<file path="src/rtl/mdio_ctrl.sv">
// mdio_ctrl: arbitrates one clause22/45 mdio master between NUM_REQ clients
// and a built-in BMSR link poller. Clients hold a command until they get a
// one-cycle response; the poller owns the last round-robin slot.
module mdio_ctrl #(
   parameter int NUM_REQ     = 2,
   parameter int POLL_PERIOD = 1000000
) (
   input  logic                    clk,
   input  logic                    arst_n,
   input  logic [NUM_REQ-1:0]      req_valid,
   input  logic [NUM_REQ-1:0]      req_mode,
   input  logic [12*NUM_REQ-1:0]   req_conf,
   input  logic [16*NUM_REQ-1:0]   req_wdata,
   output logic [NUM_REQ-1:0]      resp_valid,
   output logic [15:0]             resp_rdata,
   output logic                    busy,
   input  logic                    poll_en,
   input  logic [4:0]              poll_phy,
   output logic                    link_up,
   output logic                    link_change,
   output logic                    mdio_start,
   output logic                    mdio_mode,
   output logic [11:0]             mdio_conf,
   output logic [15:0]             mdio_wdata,
   input  logic                    mdio_done,
   input  logic [15:0]             mdio_rdata
);

   localparam int PW = (NUM_REQ + 1 > 1) ? $clog2(NUM_REQ + 1) : 1;
   localparam int CW = $clog2(POLL_PERIOD);
   localparam logic [PW-1:0] POLL_SLOT = PW'(NUM_REQ);
   localparam logic [CW-1:0] CNT_LAST  = CW'(POLL_PERIOD - 1);

   typedef enum logic [1:0] {
      IDLE  = 2'd0,
      ISSUE = 2'd1,
      RESP  = 2'd2
   } state_t;

   state_t               state;
   state_t               next_state;
   logic [PW-1:0]        rr_ptr;
   logic [PW-1:0]        owner;
   logic [CW-1:0]        poll_cnt;
   logic                 poll_pending;
   logic                 done_sync1;
   logic                 done_sync2;
   logic                 done_prev;
   logic                 done_rise;
   logic [NUM_REQ:0]     cand;
   logic                 grant_found;
   logic [PW-1:0]        grant_idx;
   logic                 sel_mode;
   logic [11:0]          sel_conf;
   logic [15:0]          sel_wdata;
   logic [NUM_REQ-1:0]   resp_onehot;
   logic                 owner_is_poll;

   assign done_rise     = done_sync2 & ~done_prev;
   assign cand          = {poll_pending, req_valid};
   assign owner_is_poll = (owner == POLL_SLOT);

   // Bring the mdc-domain done level into clk and keep its previous value for edge detect.
   always_ff @(posedge clk or negedge arst_n) begin
      if (!arst_n) begin
         done_sync1 <= 1'b0;
         done_sync2 <= 1'b0;
         done_prev  <= 1'b0;
      end else begin
         done_sync1 <= mdio_done;
         done_sync2 <= done_sync1;
         done_prev  <= done_sync2;
      end
   end

   // Round-robin search: first candidate at or after rr_ptr, wrapping over NUM_REQ+1 slots.
   always_comb begin
      int pos;
      pos         = 0;
      grant_found = 1'b0;
      grant_idx   = '0;
      for (int k = 0; k <= NUM_REQ; k++) begin
         pos = int'(rr_ptr) + k;
         if (pos > NUM_REQ) begin
            pos = pos - (NUM_REQ + 1);
         end else begin
            pos = pos;
         end
         for (int j = 0; j <= NUM_REQ; j++) begin
            if (!grant_found && (pos == j) && cand[j]) begin
               grant_found = 1'b1;
               grant_idx   = PW'(j);
            end else begin
               grant_found = grant_found;
            end
         end
      end
   end

   // Command fields of the granted slot; the poll slot reads BMSR (reg 1) in clause22.
   always_comb begin
      sel_mode  = 1'b0;
      sel_conf  = {2'b10, poll_phy, 5'd1};
      sel_wdata = 16'h0000;
      for (int i = 0; i < NUM_REQ; i++) begin
         if (grant_idx == PW'(i)) begin
            sel_mode  = req_mode[i];
            sel_conf  = req_conf[12*i +: 12];
            sel_wdata = req_wdata[16*i +: 16];
         end else begin
            sel_mode  = sel_mode;
         end
      end
   end

   // One-hot response vector for the current client owner (all zero for the poller).
   always_comb begin
      resp_onehot = '0;
      for (int i = 0; i < NUM_REQ; i++) begin
         if (owner == PW'(i)) begin
            resp_onehot[i] = 1'b1;
         end else begin
            resp_onehot[i] = 1'b0;
         end
      end
   end

   // FSM state register.
   always_ff @(posedge clk or negedge arst_n) begin
      if (!arst_n) begin
         state <= IDLE;
      end else begin
         state <= next_state;
      end
   end

   // FSM next state: grant from IDLE, wait for done in ISSUE, single RESP cycle.
   always_comb begin
      next_state = state;
      case (state)
         IDLE: begin
            if (grant_found) begin
               next_state = ISSUE;
            end else begin
               next_state = IDLE;
            end
         end
         ISSUE: begin
            if (done_rise) begin
               next_state = RESP;
            end else begin
               next_state = ISSUE;
            end
         end
         RESP:    next_state = IDLE;
         default: next_state = IDLE;
      endcase
   end

   // Registered master interface, ownership, responses and link state.
   always_ff @(posedge clk or negedge arst_n) begin
      if (!arst_n) begin
         rr_ptr      <= '0;
         owner       <= '0;
         mdio_start  <= 1'b0;
         mdio_mode   <= 1'b0;
         mdio_conf   <= 12'h000;
         mdio_wdata  <= 16'h0000;
         busy        <= 1'b0;
         resp_valid  <= '0;
         resp_rdata  <= 16'h0000;
         link_up     <= 1'b0;
         link_change <= 1'b0;
      end else begin
         resp_valid  <= '0;
         resp_rdata  <= 16'h0000;
         link_change <= 1'b0;
         case (state)
            IDLE: begin
               if (grant_found) begin
                  owner      <= grant_idx;
                  mdio_start <= 1'b1;
                  mdio_mode  <= sel_mode;
                  mdio_conf  <= sel_conf;
                  mdio_wdata <= sel_wdata;
                  busy       <= 1'b1;
                  rr_ptr     <= (grant_idx == POLL_SLOT) ? '0 : grant_idx + PW'(1);
               end
            end
            ISSUE: begin
               if (done_rise) begin
                  mdio_start <= 1'b0;
                  if (owner_is_poll) begin
                     link_up     <= mdio_rdata[2];
                     link_change <= mdio_rdata[2] ^ link_up;
                  end else begin
                     resp_valid <= resp_onehot;
                     resp_rdata <= mdio_rdata;
                  end
               end
            end
            RESP: begin
               busy <= 1'b0;
            end
            default: begin
               busy <= 1'b0;
            end
         endcase
      end
   end

   // Poll timer: one pending poll at most; disabling clears timer and pending request.
   always_ff @(posedge clk or negedge arst_n) begin
      if (!arst_n) begin
         poll_cnt     <= '0;
         poll_pending <= 1'b0;
      end else if (!poll_en) begin
         poll_cnt     <= '0;
         poll_pending <= 1'b0;
      end else begin
         if (poll_cnt == CNT_LAST) begin
            poll_cnt <= '0;
         end else begin
            poll_cnt <= poll_cnt + CW'(1);
         end
         if ((state == RESP) && owner_is_poll) begin
            poll_pending <= 1'b0;
         end else if (poll_cnt == CNT_LAST) begin
            poll_pending <= 1'b1;
         end
      end
   end

endmodule

</file>
<file path="config.mk">
export PLATFORM = asap7
export DESIGN_NAME = mdio_ctrl
export DESIGN_NICKNAME = d
export VERILOG_FILES = /design/src/rtl/mdio_ctrl.sv
export SDC_FILE = /design/constraint.sdc
export NUM_CORES = 1
export LEC_CHECK = 0
export BUFFER_PORTS_ARGS = -buffer_cell BUFx2_ASAP7_75t_R
export CAP_MARGIN = 20
export CELL_PAD_IN_SITES_DETAIL_PLACEMENT = 0
export CELL_PAD_IN_SITES_GLOBAL_PLACEMENT = 1
export CORE_AREA = 1 1 13.5 13.7
export CORNER = BC
export DETAILED_ROUTE_END_ITERATION = 10
export DIE_AREA = 0 0 14.5 14.7
export MAX_ROUTING_LAYER = M5
export PLACE_DENSITY_LB_ADDON = 0.25
export RECOVER_POWER = 25
export SYNTH_ARGS = -nofsm -noshare
export SYNTH_HDL_FRONTEND = slang
export SYNTH_SLANG_ARGS = --single-unit
</file>
<file path="constraint.sdc">
# times in ps, capacitances in fF
create_clock -name clk -period 530 [get_ports clk]
set_input_delay 106 -clock clk [delete_from_list [all_inputs] [get_ports clk]]
set_output_delay 106 -clock clk [all_outputs]
set_load 1 [all_outputs]
</file>
==> results of run 1 <==
==> synthesized netlist by cell type (8+ instances only) <==
master,n,share of area [%]
OA21x2,26,4.9
BUFx2,14,1.9
OA211x2,8,1.7
AO221x1,29,7.9
DFFASRHQNx1,80,56
AO21x1,8,1.3
INVx1,68,5.5
AND2x2,29,4.7
OAI21x1,9,2.0
AND3x1,18,2.9
NAND2x1,13,2.1
OR3x1,14,2.3
==> kinds of logic (layout without fill, tap and decap cells) <==
logic type,Yosys count,in the layout,share of synthesized area (%)
and+or+nand+nor,97,97,16.1
AOI/OAI and AO/OA,83,83,18.5
xor gates and xnor gates,5,5,1.49
buffers and inverters,82,221,7.42
other,1,80,0.0813
DFF,80,80,56.4
==> routing by layer <==
layer	share of wire, %	vias to the layer above
M1	-	1516
M2	40	2084
M3	40	299
M4	11	89
M5	9.1	0
M6	0	0
M7	0	-
==> flip-flops by register name, summed over array words and instances, names as in the netlist, 2 cells and up <==
signal and count:
poll_cnt 20, mdio_wdata 16, resp_rdata 16, mdio_conf 12, resp_valid 2, rr_ptr 2, state 2
==> cell type report <==
| cell class | instances | area [sq um] |
|---|---|---|
| clock buffer | 9 | 0.919 |
| clock inverter | 7 | 1.56 |
| fill | 801 | 83.4 |
| inverter | 68 | 2.97 |
| multi-input combinational | 185 | 19.4 |
| sequential | 80 | 30.3 |
| tap | 92 | 2.68 |
| tie | 80 | 3.50 |
| timing repair buffer | 137 | 10.2 |
==> layout by cell type (no fill, tap or decap), types with 3 or more instances in the layout <==
cell type and count:
NOR2x1 5, OA21x2 26, BUFx4 9, OA211x2 8, AND3x1 18, TIEHIx1 80, XOR2x2 4, BUFx2 135
AND2x2 29, INVx1 68, DFFASRHQNx1 80, CKINVDCx5p33 3, NAND2x1 13, OAI21x1 9, AO21x1 8, AO221x1 29
OR3x1 14, OR4x1 7, OR2x2 7
==> power by group through the flow <==
stage	registers [mW]	logic [mW]	clock network [mW]
detailed placement	0.292	0.298	0
global route	0.289	0.314	0.157
finish	0.285	0.297	0.146
floorplan	0.290	0.204	0
global placement	0.292	0.293	0
CTS	0.286	0.299	0.150
==> worst paths after layout <==
kind	endpoint	slack, ps	startpoint	depth (start not counted)
worst max register to register	poll_cnt[16]	283	poll_cnt[0]	5
min in group asynchronous	resp_rdata[4]	85	arst_n	1
max in group asynchronous	mdio_conf[11]	339	arst_n	2
worst max-delay path	mdio_conf[8]	267	req_valid[1]	6
worst min register to register	done_sync2	31	done_sync1	1
worst min-delay path	done_sync2	31	done_sync1	1
==> results.tsv, run 1 <==
metric	value	unit
first_pass_iters	4	
p_comb_share	40.8	%
hold_slack	31.1	ps
cts_buffers	9	
wl_m4	127	um
clock_skew	3.39	ps
dpl.cell_count	642	
final_cells	658	
final_hold_viol_count	0	
use_m2	15.8	%
power_density	10200	nW/um^2
synth-main-ff-cell	DFFASRHQNx1	
wl_per_cell	1.78	um
clk_pin_slew	20	ps
grt_most_used_layer	M2	
via_per_inst	6.06	
cts_root_buf	BUFx4	
vias	3988	
ir_worst_vdd	2.40	mV
grt_pass1_vias	3629	
syn-instance-count	348	
grt_pass1_wl	1800	um
clock.fmax	3800	MHz
crit_path_frequent_cell	AO21x1	
grt_max_degree	59	
rsz0062_at_grt	false	
portBuffers	135	
dieArea	213	sq um
postCtsSetupBuffers	0	
syn2layout_area_growth	33.0	%
utilization	46.2	%
cap_violations	0	
use_m4	2.31	%
drtAntennaViolNets	0	
core_area	155	sq um
m2_length	471	um
layout-drive-gt1-share	40.6	%
syn_area	53.8	sq um
gr-usage-m3	11.2	%
cts_hold_buf	0	
power_frac_seq	39.2	%
ys_seq_area_share	56.4	%
worst-endpoint-required	573	ps
worst_setup_path_start_kind	input pin	
status	finished clean	
grt_util_all_layers	8.76	%
hp-class	reg2reg	
critPathCaptureType	flop	
n_antenna_cell	0	
die_height	14.7	um
crit_family	compound AO/OA/AOI/OAI gates	
period_needed	263	ps
cts_buffer_depth	2	
ys_ff_latch	80	
pre_cts_slack	220	ps
p_leak	30.2	nW
ys_types	24	
final-setup-viol-count	0	
yosysWarnings	1	
power	0.728	mW
tightest_slew	206	ps
htreeDepth	3	
fin_crit_sh	49.7	%
cts_resized	0	
die_w	14.5	um
start_util	34.7	%
fin_nets	646	
dr_wl_m3	466	um
fin_ws	267	ps
path_buf_inv	1	
timing.final.max_slew_violations	0	
async_flop_share	100	%
drtIter0Drc	177	
path_cells	BUFx2 > NOR2x1 > AO21x1 > AO21x1 > AO221x1 > OA211x2	
tritoncts	done	
drcViolationCount	0	
grt_remaining_overflow	0	
finalSetupTns	0	ps
place_area	69.1	sq um
finalWirelength	1170	um
cts_sinks	80	
final_area	71.6	sq um
path_class	in2reg	
rows	46	
slowest_stage	AO21x1	
critical_path.max_fanout	33	
synth_area_per_cell	0.155	sq um
place_hpwl	886	um
worstPathArrival	307	ps
p_int	0.469	mW
clock_latency	49	ps
max_stage_delay	70	ps
p_sw_share	35.6	%
gp_congestion	0.590	
clkPwrFrac	20.0	%
p_sw	0.259	mW
io_pins	136	
slew_headroom	35.5	%
No activity file was read; power rests on OpenSTA's default activity.
==> inputs of run 2 (changes only) <==
==> constraint.sdc (replaced) <==
# times in ps, capacitances in fF
create_clock -name clk -period 245 [get_ports clk]
set_input_delay 49 -clock clk [delete_from_list [all_inputs] [get_ports clk]]
set_output_delay 49 -clock clk [all_outputs]
set_load 1 [all_outputs]
==> run 2 against run 1 <==
- final area decreased by 0.22%
- cell count increased by 1.2%
- global-route usage increased by 0.17 points
- die area unchanged
- count of clock-buffer cells in the layout unchanged
- non-clock buffer count increased by 8
- total power increased by 110%
==> results.tsv, run 2 (synthesis results as in run 1) <==
metric	value	unit
cts_sinks	80	
cts_buffer_depth	2	
worst-endpoint-required	280	ps
clock_latency	48	ps
crit_family	simple AND/OR/NAND/NOR gates	
cts_resized	0	
grt_util_all_layers	8.93	%
power_density	21800	nW/um^2
start_util	34.7	%
status	finished clean	
path_class	reg2reg	
whs_endpoint	done_sync1	
min_from	mdio_done	
slowest_stage	DFFASRHQNx1	
n_antenna_cell	0	
slew_headroom	17.0	%
biggestRegsByFlops	poll_cnt (20), mdio_wdata (16), resp_rdata (16)	
power	1.56	mW
grt_pass1_vias	3763	
hp-class	in2reg	
critical_path.max_fanout	7	
dpl.cell_count	649	
cts_buffers	9	
reg2reg_slack	18	ps
worstPathArrival	262	ps
drtAntennaViolNets	0	
finalSetupTns	0	ps
fin_nets	654	
path_buf_inv	0	
utilization	46.1	%
final_cell_mix	137 x BUFx2, 80 x DFFASRHQNx1, 80 x TIEHIx1	
timing.final.max_slew_violations	0	
final_cells	666	
place_hpwl	882	um
finalWirelength	1180	um
r2r_start	poll_cnt[2]	
ir_worst_vdd	4.42	mV
hold_depth	2	
dieArea	213	sq um
worst_setup_path_start_kind	flop	
max_stage_delay	51	ps
cap_violations	0	
final-setup-viol-count	0	
clock_skew	3.59	ps
grt_max_degree	81	
tritoncts	done	
portBuffers	135	
r2r-end	poll_cnt[16]	
cts_root_buf	BUFx4	
drcViolationCount	0	
final_hold_viol_count	0	
top_register	poll_cnt	
p_leak	30.8	nW
tightest_slew	266	ps
syn2layout_area_growth	32.7	%
gp_congestion	0.581	
first_pass_iters	3	
core_area	155	sq um
via_per_inst	6.07	
period_needed	227	ps
critPathCaptureType	flop	
largest_register_ff_count	20	
reg2regPathDepth	5	
grt_remaining_overflow	0	
path_cells	OR5x2 > OR4x2 > OR4x1 > XOR2x2 > AND2x2	
grt_pass1_wl	1850	um
die_height	14.7	um
rsz0062_at_grt	false	
wl_per_cell	1.76	um
io_pins	136	
vias	4041	
rows	46	
die_w	14.5	um
drtIter0Drc	136	
htreeDepth	3	
final_common_cell	BUFx2	
layout-drive-gt1-share	41.5	%
fin_crit_sh	92.6	%
clk_pin_slew	20	ps
clock.fmax	4410	MHz
[run 2: stage by stage]
step	hold slack [ps]	setup slack [ps]	area (sq um)
6_report	9.29	18.0	71.4
5_1_grt	6.20	13.6	71.4
4_1_cts	7.56	18.8	71.5
3_5_place_dp	31.6	21.7	69.6
3_3_place_gp	31.7	23.2	69.6
2_1_floorplan	30.8	14.2	57.3
[run 2: layout make-up]
class	instances	area, sq um
tap	92	2.68
clock buffer	9	0.919
clock inverter	7	0.875
tie	80	3.50
fill	861	83.5
timing repair buffer	145	10.7
multi-input combinational	185	19.4
inverter	68	2.97
sequential	80	30.3
[run 2: repair_timing]
action                                 4_1_cts  5_1_grt
hold buffers                                 1        0
setup buffers                                0        0
endpoints found under the hold margin        1        0
[run 2: worst max-delay path by stage]
stage              endpoint  cells after the start   startpoint  slack [ps]
4_1_cts        poll_cnt[16]                      5  poll_cnt[3]          19
3_5_place_dp   poll_cnt[16]                      5  poll_cnt[2]          22
2_1_floorplan  poll_cnt[16]                      5  poll_cnt[0]          14
3_3_place_gp   poll_cnt[16]                      5  poll_cnt[3]          23
6_report       poll_cnt[16]                      5  poll_cnt[2]          18
5_1_grt        poll_cnt[16]                      5  poll_cnt[2]          14
[run 2: power breakdown]
part | switching, mW | leakage [nW] | internal, mW
Combinational | 0.306 | 20.8 | 0.330
Sequential | 0.0529 | 8.84 | 0.566
Clock | 0.193 | 1.19 | 0.109
Total | 0.552 | 30.8 | 1.01
[run 2: worst register-to-register path: cells and delay by family, from the launching register on]
| kind | cells | stage delay [ps] |
|---|---|---|
| xor+xnor | 1 | 29 |
| simple gates | 4 | 135 |
| flops | 1 | 51 |
[run 2: layer usage]
metal  track usage [%]  vias up  wire (um)
M7                   -        -          0
M4                2.03       86        106
M6                   -        0          0
M1                   -     1532          -
M5                4.01        0         99
M3                11.6      259        479
M2                16.4     2164        489
==> inputs of run 3 (changes only) <==
--- a/config.mk
+++ b/config.mk
@@ -13,6 +13,7 @@
 export CORNER = BC
 export DETAILED_ROUTE_END_ITERATION = 10
 export DIE_AREA = 0 0 14.5 14.7
+export GPL_TIMING_DRIVEN = 0
 export MAX_ROUTING_LAYER = M5
 export PLACE_DENSITY_LB_ADDON = 0.25
 export RECOVER_POWER = 25
==> run 3 against run 2 <==
- routed wire length rose by 2.8%
- first-iteration DRC count rose by 57%
- fmax fell by 5.3%
- count of clock-buffer cells in the layout did not move
- via count rose by 1.9%
- non-clock buffer count rose by 10
- combinational power rose by 3%
- sequential power barely moved
- critical path depth did not move
- cell count rose by 1.5%
- critical path type unchanged
- highest routed layer unchanged
==> results.tsv, run 3 (synthesis results as in run 1) <==
metric	value	unit
hold_slack	2.36	ps
dieArea	213	sq um
cap_violations	0	
via_per_inst	6.09	
path_buf_inv	0	
cts_buffer_depth	2	
fillers	819	
slew_headroom	65.1	%
finalWirelength	1210	um
first_pass_iters	4	
largest_register_ff_count	20	
power_density	21900	nW/um^2
clk_pin_slew	22	ps
cts_root_buf	BUFx4	
period_needed	240	ps
grt_pass1_vias	3872	
finalSetupTns	0	ps
slowest_stage	DFFASRHQNx1	
fin_crit_sh	97.8	%
drtAntennaViolNets	0	
top_register	poll_cnt	
drtIter0Drc	213	
wl_per_cell	1.79	um
p_leak	31.0	nW
dpl.cell_count	656	
tritoncts	done	
n_antenna_cell	0	
pre_cts_slack	5.03	ps
final-setup-viol-count	0	
dr_wl_m3	513	um
final_cell_mix	152 x BUFx2, 80 x DFFASRHQNx1, 80 x TIEHIx1	
io_pins	136	
critical_path.max_fanout	7	
tightest_slew	112	ps
worstPathArrival	276	ps
htreeDepth	3	
cts_sinks	80	
syn2layout_area_growth	34.8	%
m2_length	476	um
core_area	155	sq um
biggestRegsByFlops	poll_cnt (20), mdio_wdata (16), resp_rdata (16)	
final_hold_viol_count	0	
start_util	34.7	%
drcViolationCount	0	
wl_m4	113	um
hp-class	in2async	
clock.fmax	4170	MHz
grt_pass1_wl	1920	um
place_area	70.4	sq um
max_stage_delay	51	ps
path_class	reg2reg	
reg2reg_slack	5	ps
fin_nets	664	
layout-drive-gt1-share	42.5	%
final_area	72.6	sq um
grt_max_degree	34	
die_w	14.5	um
timing.final.max_slew_violations	0	
portBuffers	135	
worst_setup_path_start_kind	flop	
critPathCaptureType	flop	
crit_family	simple AND/OR/NAND/NOR gates	
status	finished clean	
gp_congestion	0.614	
vias	4116	
die_height	14.7	um
rows	46	
ir_worst_vdd	4.48	mV
fin_ws	5.35	ps
clock_skew	3.78	ps
final_common_cell	BUFx2	
power	1.59	mW
clock_latency	49	ps
worst-endpoint-required	281	ps
grt_util_all_layers	9.24	%
final_cells	676	
utilization	46.8	%
cts_buffers	9	
path_cells	OR5x2 > OR4x2 > OR4x1 > XOR2x2 > AND2x2	
grt_remaining_overflow	0	
place_hpwl	940	um
rsz0062_at_grt	false	
## run 3: cell types whose count changed in the layout (fill, tap and decap cells not counted), sizes merged
cell     before  now
BUF         154  164
CKINVDC       1    3
INV          74   72
## run 3: final cells by class
| type | count | area [sq um] | area share [%] |
|---|---|---|---|
| Tap cell | 92 | 2.68 | 3.70 |
| Tie cell | 80 | 3.50 | 4.82 |
| Buffer | 14 | 1.02 | 1.41 |
| Timing Repair Buffer | 141 | 10.3 | 14.2 |
| Multi-Input combinational cell | 185 | 19.4 | 26.8 |
| Inverter | 68 | 2.97 | 4.10 |
| Clock inverter | 7 | 1.36 | 1.87 |
| Sequential cell | 80 | 30.3 | 41.8 |
| Clock buffer | 9 | 0.919 | 1.27 |
## run 3: metal layers
layer / part of all wire, % / global-route usage, %
M2: 39 / 16.5
M7: 0 / -
M5: 8.7 / 4.19
M3: 42 / 12.5
M4: 9.4 / 1.99
M6: 0 / -
## run 3: repair_timing
item                                    in CTS  in global routing
resized for setup                            0                  0
hold buffers                                 1                  0
endpoints found under the setup margin       0                  1
setup buffers                                0                  3
endpoints found under the hold margin        1                  0
## run 3: final timing paths
| path | start | endpoint | depth (start not counted) |
|---|---|---|---|
| worst min register to register | done_sync1 | done_sync2 | 1 |
| max in group asynchronous | arst_n | mdio_conf[10] | 3 |
| worst max register to register | poll_cnt[2] | poll_cnt[16] | 5 |
| worst min-delay path | arst_n | resp_rdata[6] | 1 |
| worst max-delay path | poll_cnt[2] | poll_cnt[16] | 5 |
| min in group clk | mdio_done | done_sync1 | 2 |
## run 3: report_power, final
part / leakage (nW) / internal [mW] / switching [mW]
Sequential: 8.84 / 0.565 / 0.0530
Combinational: 20.9 / 0.342 / 0.314
Clock: 1.27 / 0.112 / 0.201
